<file path="src/rtl/up_counter.sv">
// Programmable up counter with preload, limit, doubling and saturation.
// Flags limit arrival (tc), wrap-around and sticky overflow.
module up_counter #(
    parameter int WIDTH = 8
) (
    input  logic             clk,
    input  logic             rst,
    input  logic             load,
    input  logic [WIDTH-1:0] preload_count,
    input  logic [WIDTH-1:0] limit_in,
    input  logic             multiply_by_2,
    input  logic             enable,
    input  logic             wrap_en,
    input  logic             clear_overflow,
    output logic [WIDTH-1:0] count_out,
    output logic             at_limit,
    output logic             tc,
    output logic             wrap,
    output logic             overflow
);

    logic [WIDTH-1:0] count_q, count_d;
    logic [WIDTH-1:0] limit_q, limit_d;
    logic             ovf_q, ovf_d;
    logic             tc_q, tc_d;
    logic             wrap_q, wrap_d;
    logic             ovf_set;

    always_comb begin
        count_d = count_q;
        limit_d = limit_q;
        ovf_set = 1'b0;
        wrap_d  = 1'b0;
        if (load) begin
            limit_d = limit_in;
            if (preload_count <= limit_in) begin
                count_d = preload_count;
            end else begin
                count_d = limit_in;
                ovf_set = 1'b1;
            end
        end else if (multiply_by_2) begin
            // 2c > L exactly when c > floor(L/2)
            if (count_q <= (limit_q >> 1)) begin
                count_d = count_q << 1;
            end else begin
                count_d = limit_q;
                ovf_set = 1'b1;
            end
        end else if (enable) begin
            if (count_q != limit_q) begin
                count_d = count_q + 1'b1;
            end else if (wrap_en) begin
                count_d = '0;
                wrap_d  = 1'b1;
            end
        end
        ovf_d = ovf_set | (ovf_q & ~clear_overflow);
        tc_d  = (count_d == limit_d) && (count_q != limit_q);
    end

    always_ff @(posedge clk) begin
        if (rst) begin
            count_q <= '0;
            limit_q <= '1;
            ovf_q   <= 1'b0;
            tc_q    <= 1'b0;
            wrap_q  <= 1'b0;
        end else begin
            count_q <= count_d;
            limit_q <= limit_d;
            ovf_q   <= ovf_d;
            tc_q    <= tc_d;
            wrap_q  <= wrap_d;
        end
    end

    assign count_out = count_q;
    assign at_limit  = (count_q == limit_q);
    assign tc        = tc_q;
    assign wrap      = wrap_q;
    assign overflow  = ovf_q;

endmodule

</file>
<file path="config.mk">
export PLATFORM = ihp-sg13g2
export DESIGN_NAME = up_counter
export DESIGN_NICKNAME = d
export VERILOG_FILES = /design/src/rtl/up_counter.sv
export SDC_FILE = /design/constraint.sdc
export NUM_CORES = 1
export LEC_CHECK = 0
export BUFFER_PORTS_ARGS = -buffer_cell sg13g2_buf_2
export CAP_MARGIN = 10
export CORE_MARGIN = 22
export CORE_UTILIZATION = 55
export DETAILED_ROUTE_END_ITERATION = 10
export GPL_TIMING_DRIVEN = 0
export PLACE_DENSITY = 0.77
export SLEW_MARGIN = 25
export SYNTH_ARGS = -nofsm -noshare
export SYNTH_HDL_FRONTEND = slang
export SYNTH_SLANG_ARGS = --single-unit
</file>
<file path="constraint.sdc">
create_clock -name clk -period 3.39 [get_ports clk]
set_clock_uncertainty 0.15 [all_clocks]
set_input_delay 0 -clock clk [delete_from_list [all_inputs] [get_ports clk]]
set_output_delay 0 -clock clk [all_outputs]
set_load 0.1 [all_outputs]
</file>
### Word level (Yosys, flattened, before mapping)

Index checks and enable logic that the tools add are counted.

| storage, ports and cells | value |
|---|---|
| bits in registers | 19 |
| latch bits | 0 |
| RAM bits | 0 |
| ROM bits | 0 |
| input port bits | 23 |
| output and inout bits | 12 |
| logic and storage cells | 30 |
| memories | 0 |

| operators by class | value |
|---|---|
| add/sub/neg operators | 1 |
| $mul | 0 |
| div/mod/pow operators | 0 |
| order comparisons | 2 |
| equality and inequality tests | 3 |
| shift operators | 0 |
| muxes and demuxes | 13 |
| bitwise logic cells | 4 |
| reduce and logical (&&, ||, !) cells | 2 |

Operators with widths:

| cell | count |
|---|---|
| $mux W8 | 8 |
| $eq A8 B8 Y1 | 2 |
| $add A8 B1 Y8 const B | 1 |
| $le A8 B7 Y1 | 1 |
| $le A8 B8 Y1 | 1 |
| $ne A8 B8 Y1 | 1 |
| $mux W1 | 5 |
| $reduce_or A5 Y1 | 1 |
| $not A1 Y1 | 2 |
| $and A1 B1 Y1 | 1 |
| $logic_and A1 B1 Y1 | 1 |
| $or A1 B1 Y1 | 1 |

### Depth between registers and ports, before layout

Gate-level depths: netlist of run 1.

| depth | value |
|---|---|
| depth after elaboration | 7 |
| depth in mapped cells | 12 |
| gate-level depth less buffers | 10 |

### Worst setup path after synthesis of run 1

No wires, ideal clock.

| timing path | value |
|---|---|
| kind | flip-flop to flip-flop |
| start | register count_q[3], in the netlist count_out[3] |
| end | register tc_q, in the netlist tc |
| library setup time | 0.120 ns |
| arrival | 1.993 ns |
| data required time | 3.120 ns |
| path slack | 1.127 ns |
| stages on the path, launching flop included | 13 |
| buffers on the path | 2 |
| clock period less this slack | 2.263 ns |
| cells stage by stage | dfrbpq_1 buf_8 xnor2_1 nand4_1 or2_1 buf_4 inv_8 mux2_2 a21o_1 a221oi_1 a21oi_1 a221oi_1 and4_1 |

| between the ends | value |
|---|---|
| cells in the longest elaborated chain, start to end | 7 |
| elaborated cells between the ends (all ways) | 11 |
| classes of those cells | add/sub: 1; order compare: 1; eq/ne: 2; mux: 6; reduce/logical: 1 |

RTL lines:

| item | line | source |
|---|---|---|
| start: declaration | 22 | `logic [WIDTH-1:0] count_q, count_d;` |
| start signal: assignment | 70 | `count_q <= count_d;` |
| $add A8 B1 Y8 (tied with other cells) | 52 | `count_d = count_q + 1'b1;` |
| $mux W8 | 51 | `if (count_q != limit_q) begin` |
| $mux W8 | 50 | `end else if (enable) begin` |
| $mux W8 | 42 | `end else if (multiply_by_2) begin` |
| $mux W8 | 34 | `if (load) begin` |
| $eq A8 B8 Y1 | 59 | `tc_d = (count_d == limit_d) && (count_q != limit_q);` |
| $logic_and A1 B1 Y1 (*) | 59 |  |
| end signal: assignment | 73 | `tc_q <= tc_d;` |
| end: declaration | 25 | `logic tc_q, tc_d;` |

Every way passes the cells marked *; elsewhere a longest branch is shown, timed or not.
A chain may end at the register's enable or synchronous reset.

### Final worst setup path of run 1

| timing path | value |
|---|---|
| start | register count_q[1], in the netlist count_out[1] |
| end | register tc_q, in the netlist tc |

The elaborated chain is that of the path after synthesis.

==> impl_metrics.json, run 1 <==
{
  "status": "finished clean",
  "leakagePower_uw": 0.166,
  "path_max_fanout": 8,
  "rsz0062_at_grt": "false",
  "finalCriticalPeriod_ps": 2320,
  "grt_first_pass_wirelength_mm": 14.7,
  "syn_to_final_growth_pct": 23.3,
  "drt-total-wl_mm": 9.30,
  "n_tap_cell": 0,
  "ys_warn_count": 1,
  "power.density_nw_per_um2": 141,
  "dp_hpwl_mm": 7.42,
  "vias_per_cell": 6.13,
  "firstDrtPassIters": 4,
  "vdd_drop_max_mv": 0.966,
  "ys_seq_elements": 19,
  "criticalPathCategory": "register to register",
  "slew_headroom_pct": 87.1,
  "postSynthCellCount": 318,
  "antenna_found_initial": 0,
  "critPathCaptureType": "register",
  "root_buffer": "buf_4",
  "cp.required_ps": 3310,
  "drive_gt1_share_pct": 13.0,
  "h-tree-depth": 2,
  "hold_violations": 0,
  "syn-cell-area_sq_um": 3940,
  "critPathLaunchType": "register",
  "grt-ovfl-total": 0,
  "setup_viol": 0,
  "grt_pass1_vias": 2438,
  "drt_first_iter_violations": 153,
  "setup_tns_ps": 0,
  "synth_cell_types": 35,
  "start_util_pct": 56.0,
  "num_io_pins": 35,
  "place_congestion": 0.513,
  "diodes": 0,
  "reg2reg_setup_slack_ps": 1070,
  "cts_tree": "done",
  "grt_max_degree": 9,
  "port_buffers": 32,
  "ys.flop_type": "dfrbpq_1",
  "postRouteAntennaNets": 0,
  "rows": 22,
  "fmax_mhz": 431,
  "num-nets-final": 433,
  "drv_cap": 0,
  "hold_slack_ps": 7.82,
  "core-area_sq_um": 7030,
  "post-cts-setup-buffers": 0,
  "fin_crit_sh_pct": 68.5,
  "drv_slew": 0,
  "clock_sinks": 19,
  "utilization_pct": 69.1,
  "die_w_microns": 129,
  "seq_area_frac_synth_pct": 23.7,
  "grt_usage_pct": 7.96,
  "dr_total_vias": 2507,
  "arrival_ps": 2240,
  "clock_latency_ps": 190,
  "drcViolationCount": 0,
  "wl_per_cell_microns": 22.7,
  "worst_pin_slew_ps": 324,
  "hold_path.class": "input port to register",
  "n_fill_cell": 365,
  "avgSynthCellArea_sq_um": 12.4,
  "fp.dieH_microns": 129,
  "drv_fanout": 0,
  "cts_buffers": 5,
  "clkTransAtPathRegs_ps": 40,
  "cts_buffer_depth": 2,
  "fp.dieArea_sq_um": 16500
}
[where the power goes]
group	internal [uW]	switching, uW	total (uW)
clock	55.1	52.4	108
sequential	314	11.1	325
combinational	101	149	249
[flip-flops by register name, summed over array words and instances, names as in the netlist]
signal,count
count_out,8
limit_q,8
overflow,1
tc,1
wrap,1
[what timing repair did]
action / 4_1_cts / 5_1_grt
endpoints found under the hold margin: 15 / 0
hold buffers: 18 / 0
gates resized for setup: 0 / 0
[Yosys cell counts, drive strengths merged (3+ instances only)]
cell / number / area (sq um)
or2: 4 / 36.3
and4: 3 / 43.5
nand2: 36 / 261
a221oi: 12 / 174
buf: 17 / 249
o21ai: 28 / 254
nor4: 10 / 109
nor2: 33 / 243
nand4: 7 / 76.2
mux2: 8 / 147
a22oi: 5 / 54.2
nor3: 12 / 123
dfrbpq: 19 / 931
nor2b: 10 / 90.7
a21o: 12 / 152
nand2b: 12 / 109
a21oi: 24 / 218
xnor2: 17 / 247
inv: 20 / 123
nand3: 19 / 172
[worst max-delay path, stage by stage (launching register included)]
cell	delay, ps
dfrbpq_1	200
buf_8	80
buf_1	160
xnor2_1	150
nand4_1	230
or2_1	160
buf_4	110
a221oi_1	230
mux2_1	220
nor2_2	80
nor4_1	60
nor4_1	200
and4_1	200
[path summary, 6_finish.rpt]
| kind | start | endpoint | cells after the start |
|---|---|---|---|
| min | load | overflow | 4 |
| min reg2reg | overflow | overflow | 2 |
| max reg2reg | count_out[1] | tc | 12 |
| max | count_out[1] | tc | 12 |
[placed cells by master (no fill, tap or decap), types with 17 or more instances in the layout]
cell type,count
inv_1,19
tiehi,19
dlygate4sd3_1,18
buf_1,24
nand2_1,36
dfrbpq_1,19
a21oi_1,24
nand3_1,19
buf_2,34
o21ai_1,28
nor2_1,32
xnor2_1,17
[layer usage]
metal   GRT usage [%]  up-vias  routed length, microns
Metal1              -     1303                       -
Metal2           21.3     1130                    5010
Metal3           11.8       74                    3960
Metal4              0        0                     326
Metal5              0        -                       0
[through the flow]
step	total power, uW	setup WS, ps	cells	area [sq um]
after floorplan	499	1130	336	4070
after global placement	549	1310	368	4360
after detailed placement	559	1120	385	4480
after CTS	683	1100	409	4850
after global routing	716	914	409	4850
final	682	1070	409	4850
[logic make-up after synthesis]
logic type	after synthesis	share of synthesized area (%)
multiplexers	8	3.73
buffers and inverters	37	9.45
AND/OR/NAND/NOR	153	34.3
other	1	0.184
flip-flops	19	23.7
AO/OA/AOI/OAI	81	21.7
XOR/XNOR	19	7.01
[layout make-up]
class | instances | area [sq um] | area share, %
multi-input cells | 261 | 2630 | 54.1
flip-flops and latches | 19 | 931 | 19.2
repair buffers | 67 | 708 | 14.6
plain buffers | 17 | 249 | 5.12
tie cells | 19 | 138 | 2.84
inverters | 20 | 123 | 2.54
clock buffers | 5 | 72.6 | 1.50
clock inverters | 1 | 5.44 | 0.112
(Power assumes the default switching activity.)
==> run 2: changes to the inputs <==
- ABC_AREA: not set -> 1
- CORE_UTILIZATION: 55 -> 52
- PLACE_DENSITY: 0.77 -> 0.78
- clock period: 3.39 -> 2 ns (I/O delays scaled with it)
==> impl_metrics.json, run 2 <==
{
  "status": "finished clean",
  "ys_warn_count": 1,
  "fp.dieH_microns": 124,
  "layout_commonest_cell": "nand2_1",
  "syn-cell-area_sq_um": 3290,
  "drv_cap": 0,
  "fp.dieArea_sq_um": 15300,
  "finalNonFillerCells": 389,
  "fmax_mhz": 557,
  "synth_comb_area_leader": "simple AND/OR/NAND/NOR gates",
  "worst_pin_slew_ps": 218,
  "postRouteAntennaNets": 0,
  "drv_slew": 0,
  "n_tap_cell": 0,
  "postSynthCellCount": 304,
  "hold_path.class": "input port to register",
  "criticalPathCategory": "register to register",
  "muxShareOfSynthArea_pct": 0,
  "setup_tns_ps": 0,
  "hold_violations": 0,
  "cp_cell_sequence": "buf_8 > xnor2_1 > nand2_1 > nor2_2 > nand2_2 > nand3_1 > nor2b_2 > nand3_1 > nand2_1 > nand2_2 > nand2_2 > nand2_2 > nand2_1 > nand3_1 > nor2_2 > nand2_2 > nor2b_2",
  "top_usage_layer": "Metal2",
  "cpLargestDelayFamily": "simple AND/OR/NAND/NOR gates",
  "place_congestion": 0.520,
  "path_max_fanout": 8,
  "drt_first_iter_violations": 113,
  "clkTransAtPathRegs_ps": 40,
  "synth_top_area_share_pct": 28.3,
  "finalInstanceArea_sq_um": 4190,
  "dr_total_vias": 1996,
  "synth-compound-area-share_pct": 9.43,
  "syn_to_final_growth_pct": 27.4,
  "cts_buffer_depth": 2,
  "total_power_uw": 1090,
  "crit_path_max_incr_delay_ps": 190,
  "layout_common_cells": "91 x nand2_1, 40 x inv_1, 36 x nor2_1",
  "num-nets-final": 412,
  "use_metal4_pct": 0,
  "ys_seq_elements": 19,
  "fin_crit_sh_pct": 89.8,
  "grt.metal2_usage_pct": 16.8,
  "synth_top_cell_by_area": "dfrbpq_1",
  "synthSimpleGateAreaFrac_pct": 47.7,
  "num_io_pins": 35,
  "grt_max_degree": 9,
  "antenna_found_initial": 0,
  "global_route.usage.metal3_pct": 10.6,
  "firstDrtPassIters": 4,
  "utilization_pct": 70.0,
  "synth_xor_xnor_area_share_pct": 5.30,
  "core-area_sq_um": 5990,
  "finalCriticalPeriod_ps": 1800,
  "drt-total-wl_mm": 7.12,
  "setup_viol": 0,
  "ys.flop_type": "dfrbpq_1",
  "seq_area_frac_synth_pct": 28.3,
  "drcViolationCount": 0,
  "grt_first_pass_wirelength_mm": 11.6,
  "arrival_ps": 1720,
  "slowest_stage": "dfrbpq_2",
  "vdd_drop_max_mv": 2.00,
  "drv_fanout": 0,
  "h-tree-depth": 2,
  "power.density_nw_per_um2": 259,
  "drive_gt1_share_pct": 18.3,
  "synth_common_cells": "91 x nand2_1, 39 x inv_1, 37 x nor2_1",
  "vias_per_cell": 5.13,
  "root_buffer": "buf_4",
  "leakagePower_uw": 0.134,
  "cp_common_cell": "nand2_2",
  "synth_most_common_cell": "nand2_1",
  "critPathBufInv": 1,
  "grt_pass1_vias": 1964,
  "cts_buffers": 5,
  "diodes": 0,
  "critPathCaptureType": "register",
  "synthTopCellsByArea": "dfrbpq_1 28%, nand2_1 20%, nor2_1 8.2%",
  "clock_latency_ps": 190,
  "avgSynthCellArea_sq_um": 10.8,
  "grt_usage_pct": 6.66,
  "rows": 20,
  "port_buffers": 32,
  "clock_sinks": 19,
  "grt-ovfl-total": 0,
  "slew_headroom_pct": 91.3,
  "dp_hpwl_mm": 5.71,
  "dp.cells": 358,
  "cp.required_ps": 1920,
  "cts_tree": "done",
  "critPathLaunchType": "register",
  "die_w_microns": 124,
  "synth_cell_types": 24,
  "wl_per_cell_microns": 18.3,
  "start_util_pct": 54.9,
  "placed_area_sq_um": 3750,
  "rsz0062_at_grt": "false"
}
## run 2: cell count changes in the layout (fill, tap and decap cells not counted), sizes merged, moves of 9 or more
cell,change
nand2,+67
inv,+22
buf,-20
o21ai,-17
a221oi,-12
a21o,-11
a21oi,-10
nor4,-10
nor2,+9
nor3,-9
## run 2: metal layers
metal,routed length [microns],vias up
Metal1,-,1115
Metal2,3680,847
Metal3,3210,34
Metal4,237,0
Metal5,0,-
## run 2: worst paths after layout
| path | cells after the start | slack (ps) | start | to |
|---|---|---|---|---|
| hold / removal | 7 | 40 | preload_count[0] | count_out[0] |
| setup / recovery | 17 | 200 | count_out[4] | tc |
| hold reg to reg | 4 | 290 | limit_q[1] | limit_q[1] |
| setup reg to reg | 17 | 200 | count_out[4] | tc |
## run 2: layout make-up
type / instances / area [sq um]
sequential: 19 / 945
fill: 325 / 1800
tie: 19 / 138
inverter: 42 / 238
timing repair buffer: 60 / 666
multi-input combinational: 238 / 2060
buffer: 4 / 61.7
clock inverter: 1 / 5.44
clock buffer: 6 / 79.8
## run 2: cells by family after synthesis
| logic type | after synthesis |
|---|---|
| compound gates | 32 |
| xor+xnor | 12 |
| buf+inv | 46 |
| flops | 19 |
| other cells | 1 |
| simple gates | 194 |
## run 2: metrics by stage
step | setup slack (ps) | hold WS, ps
floorplan | 107 | -10.2
global placement | 229 | 60.5
detailed placement | 214 | 59.1
CTS | 158 | 27.3
global route | 28.9 | 61.3
finish | 205 | 43.3
## run 2: worst register-to-register path, stage delays in order (launching register included)
cell and delay [ps]:
dfrbpq_2 190, buf_8 80, xnor2_1 90, nand2_1 50
nor2_2 50, nand2_2 70, nand3_1 160, nor2b_2 110
nand3_1 160, nand2_1 90, nand2_2 80, nand2_2 60
nand2_2 40, nand2_1 30, nand3_1 100, nor2_2 70
nand2_2 50, nor2b_2 40
## run 2: power by group
part / switching (uW) / internal [uW] / total [uW]
Sequential: 22.5 / 536 / 558
Combinational: 205 / 129 / 334
Clock: 94.1 / 99.1 / 193
## run 2: repair_timing
item | in CTS | in global routing
resized for setup | 0 | 1
setup buffers | 0 | 5
hold endpoints to repair | 15 | 0
hold buffers | 19 | 0
setup endpoints to repair | 0 | 1
==> run 3: changes to the inputs <==
- ABC_CLOCK_PERIOD_IN_PS: not set -> 2000
- BUFFER_PORTS_ARGS: -buffer_cell sg13g2_buf_2 -> not set
- CORE_UTILIZATION: 52 -> 55
- DONT_BUFFER_PORTS: not set -> 1
- PLACE_DENSITY: 0.78 -> 0.74
==> impl_metrics.json, run 3 (synthesis gave the netlist of run 2 again) <==
{
  "status": "finished with violations",
  "violations": "negative setup slack",
  "fp.dieArea_sq_um": 14700,
  "critPathLaunchType": "register",
  "dr_total_vias": 1999,
  "drcViolationCount": 0,
  "power.share.switching_pct": 29.6,
  "p_seq_share_pct": 57.6,
  "vdd_drop_max_mv": 1.79,
  "finalNonFillerCells": 375,
  "layout_commonest_cell": "nand2_1",
  "grt_first_pass_wirelength_mm": 11.9,
  "syn_to_final_growth_pct": 25.5,
  "grt_pass1_vias": 2017,
  "clock_latency_ps": 190,
  "core-area_sq_um": 5810,
  "arrival_ps": 1950,
  "rows": 20,
  "wl_per_cell_microns": 20.1,
  "drt-total-wl_mm": 7.53,
  "metal3_wirelength_mm": 3.33,
  "placed_area_sq_um": 3460,
  "criticalPathCategory": "register to register",
  "dp_hpwl_mm": 5.68,
  "cts_buffer_depth": 2,
  "switching_power_uw": 319,
  "power.density_nw_per_um2": 261,
  "port_buffers": 0,
  "critPathCaptureType": "register",
  "rsz0062_at_grt": "true",
  "setup_viol": 1,
  "clkTransAtPathRegs_ps": 40,
  "drv_slew": 0,
  "pwr-share-clk_pct": 18.2,
  "h-tree-depth": 2,
  "leakagePower_uw": 0.124,
  "clock_sinks": 19,
  "drt_first_iter_violations": 71,
  "die_w_microns": 121,
  "n_tap_cell": 0,
  "drt-metal2-wl_mm": 3.82,
  "grt_max_degree": 9,
  "drv_fanout": 0,
  "num_io_pins": 35,
  "cp.required_ps": 1920,
  "root_buffer": "buf_4",
  "grt_usage_pct": 7.47,
  "layout_common_cells": "81 x nand2_1, 40 x inv_1, 34 x nor2_1",
  "hold_path.class": "input port to register",
  "comb_power_share_pct": 24.2,
  "drv_cap": 0,
  "cts_buffers": 5,
  "drive_gt1_share_pct": 14.1,
  "path_max_fanout": 5,
  "postRouteAntennaNets": 0,
  "fin_crit_sh_pct": 101,
  "finalCriticalPeriod_ps": 2030,
  "fp.dieH_microns": 121,
  "firstDrtPassIters": 4,
  "dp.cells": 326,
  "vias_per_cell": 5.33,
  "num-nets-final": 397,
  "diodes": 0,
  "intPower_uw": 760,
  "start_util_pct": 56.7,
  "wl_metal4_microns": 376,
  "worst_pin_slew_ps": 447,
  "place_congestion": 0.507,
  "finalInstanceArea_sq_um": 4130,
  "fmax_mhz": 493,
  "fin_ws_ps": -29.4,
  "cts_tree": "done",
  "slew_headroom_pct": 82.2,
  "grt-ovfl-total": 0,
  "hold_violations": 0,
  "antenna_found_initial": 0
}
==> run 3: cell count changes in the layout (fill, tap and decap cells not counted) <==
cell | previous run | this run
a21oi_1 | 13 | 12
a21oi_2 | 1 | 2
buf_1 | 12 | 25
buf_2 | 32 | 0
buf_4 | 5 | 6
dlygate4sd3_1 | 19 | 23
inv_4 | 1 | 0
inv_8 | 0 | 1
nand2_1 | 91 | 81
nand2_2 | 12 | 22
nor2_1 | 36 | 34
nor2_2 | 6 | 8
==> run 3: worst paths after layout <==
check / from / to / slack, ps / depth (start not counted)
max: count_out[4] / tc / -30 / 19
min: load / count_out[0] / 6 / 6
max reg2reg: count_out[4] / tc / -30 / 19
min reg2reg: limit_q[1] / limit_q[1] / 300 / 4
==> run 3: power by group through the flow <==
stage	sequential, uW	clock, uW	combinational, uW
2_1_floorplan	619	0	173
3_3_place_gp	628	0	204
3_5_place_dp	629	0	211
4_1_cts	623	199	253
5_1_grt	626	213	292
6_report	622	196	261
==> run 3: critical path, stage by stage, from the launching register on <==
cell      delay (ps)
dfrbpq_2         340
buf_8            140
xnor2_1           90
nand2_1           80
nor2_2            80
nand2_2          120
inv_8             90
nand3_1          100
buf_4            100
nand2_2           30
nand2_2           50
nand2_2           30
nand2_2           70
nand2_2           60
nand2_2           50
nand2_2           30
nand3_1          120
nor2_2            70
nand2_2           50
nor2b_2           40
==> run 3: timing repair <==
item | in CTS | in global routing
pin swaps | 4 | 9
cloned | 0 | 0
setup endpoints to repair | 1 | 3
resized for setup | 6 | 9
hold endpoints to repair | 17 | 0
setup buffers | 16 | 4
hold buffers | 23 | 0
==> run 3: through the flow <==
step           util (%)  power, uW  hold WS (ps)  TNS [ps]  worst slack [ps]
3_3_place_gp       59.2        832         0.906      -134              -134
4_1_cts            70.3       1080          1.64     -16.8             -16.8
6_report           71.1       1080          6.35     -29.4             -29.4
2_1_floorplan         -        792         -10.2         0               107
3_5_place_dp       59.7        840          25.0      -145              -145
5_1_grt            71.1       1130          21.2      -194              -161
==> run 3: layer usage <==
| metal | global-route usage (%) | share of wire [%] |
|---|---|---|
| Metal4 | 0.402 | 5.0 |
| Metal5 | 0 | 0 |
| Metal3 | 11.2 | 44 |
| Metal2 | 19.4 | 51 |
==> run 3: final cells by class <==
type | instances | area [sq um]
inverters | 42 | 245
multi-input cells | 238 | 2100
fillers | 320 | 1680
clock buffers | 7 | 87.1
flip-flops and latches | 19 | 945
clock inverters | 1 | 5.44
plain buffers | 4 | 61.7
tie cells | 19 | 138
repair buffers | 45 | 543
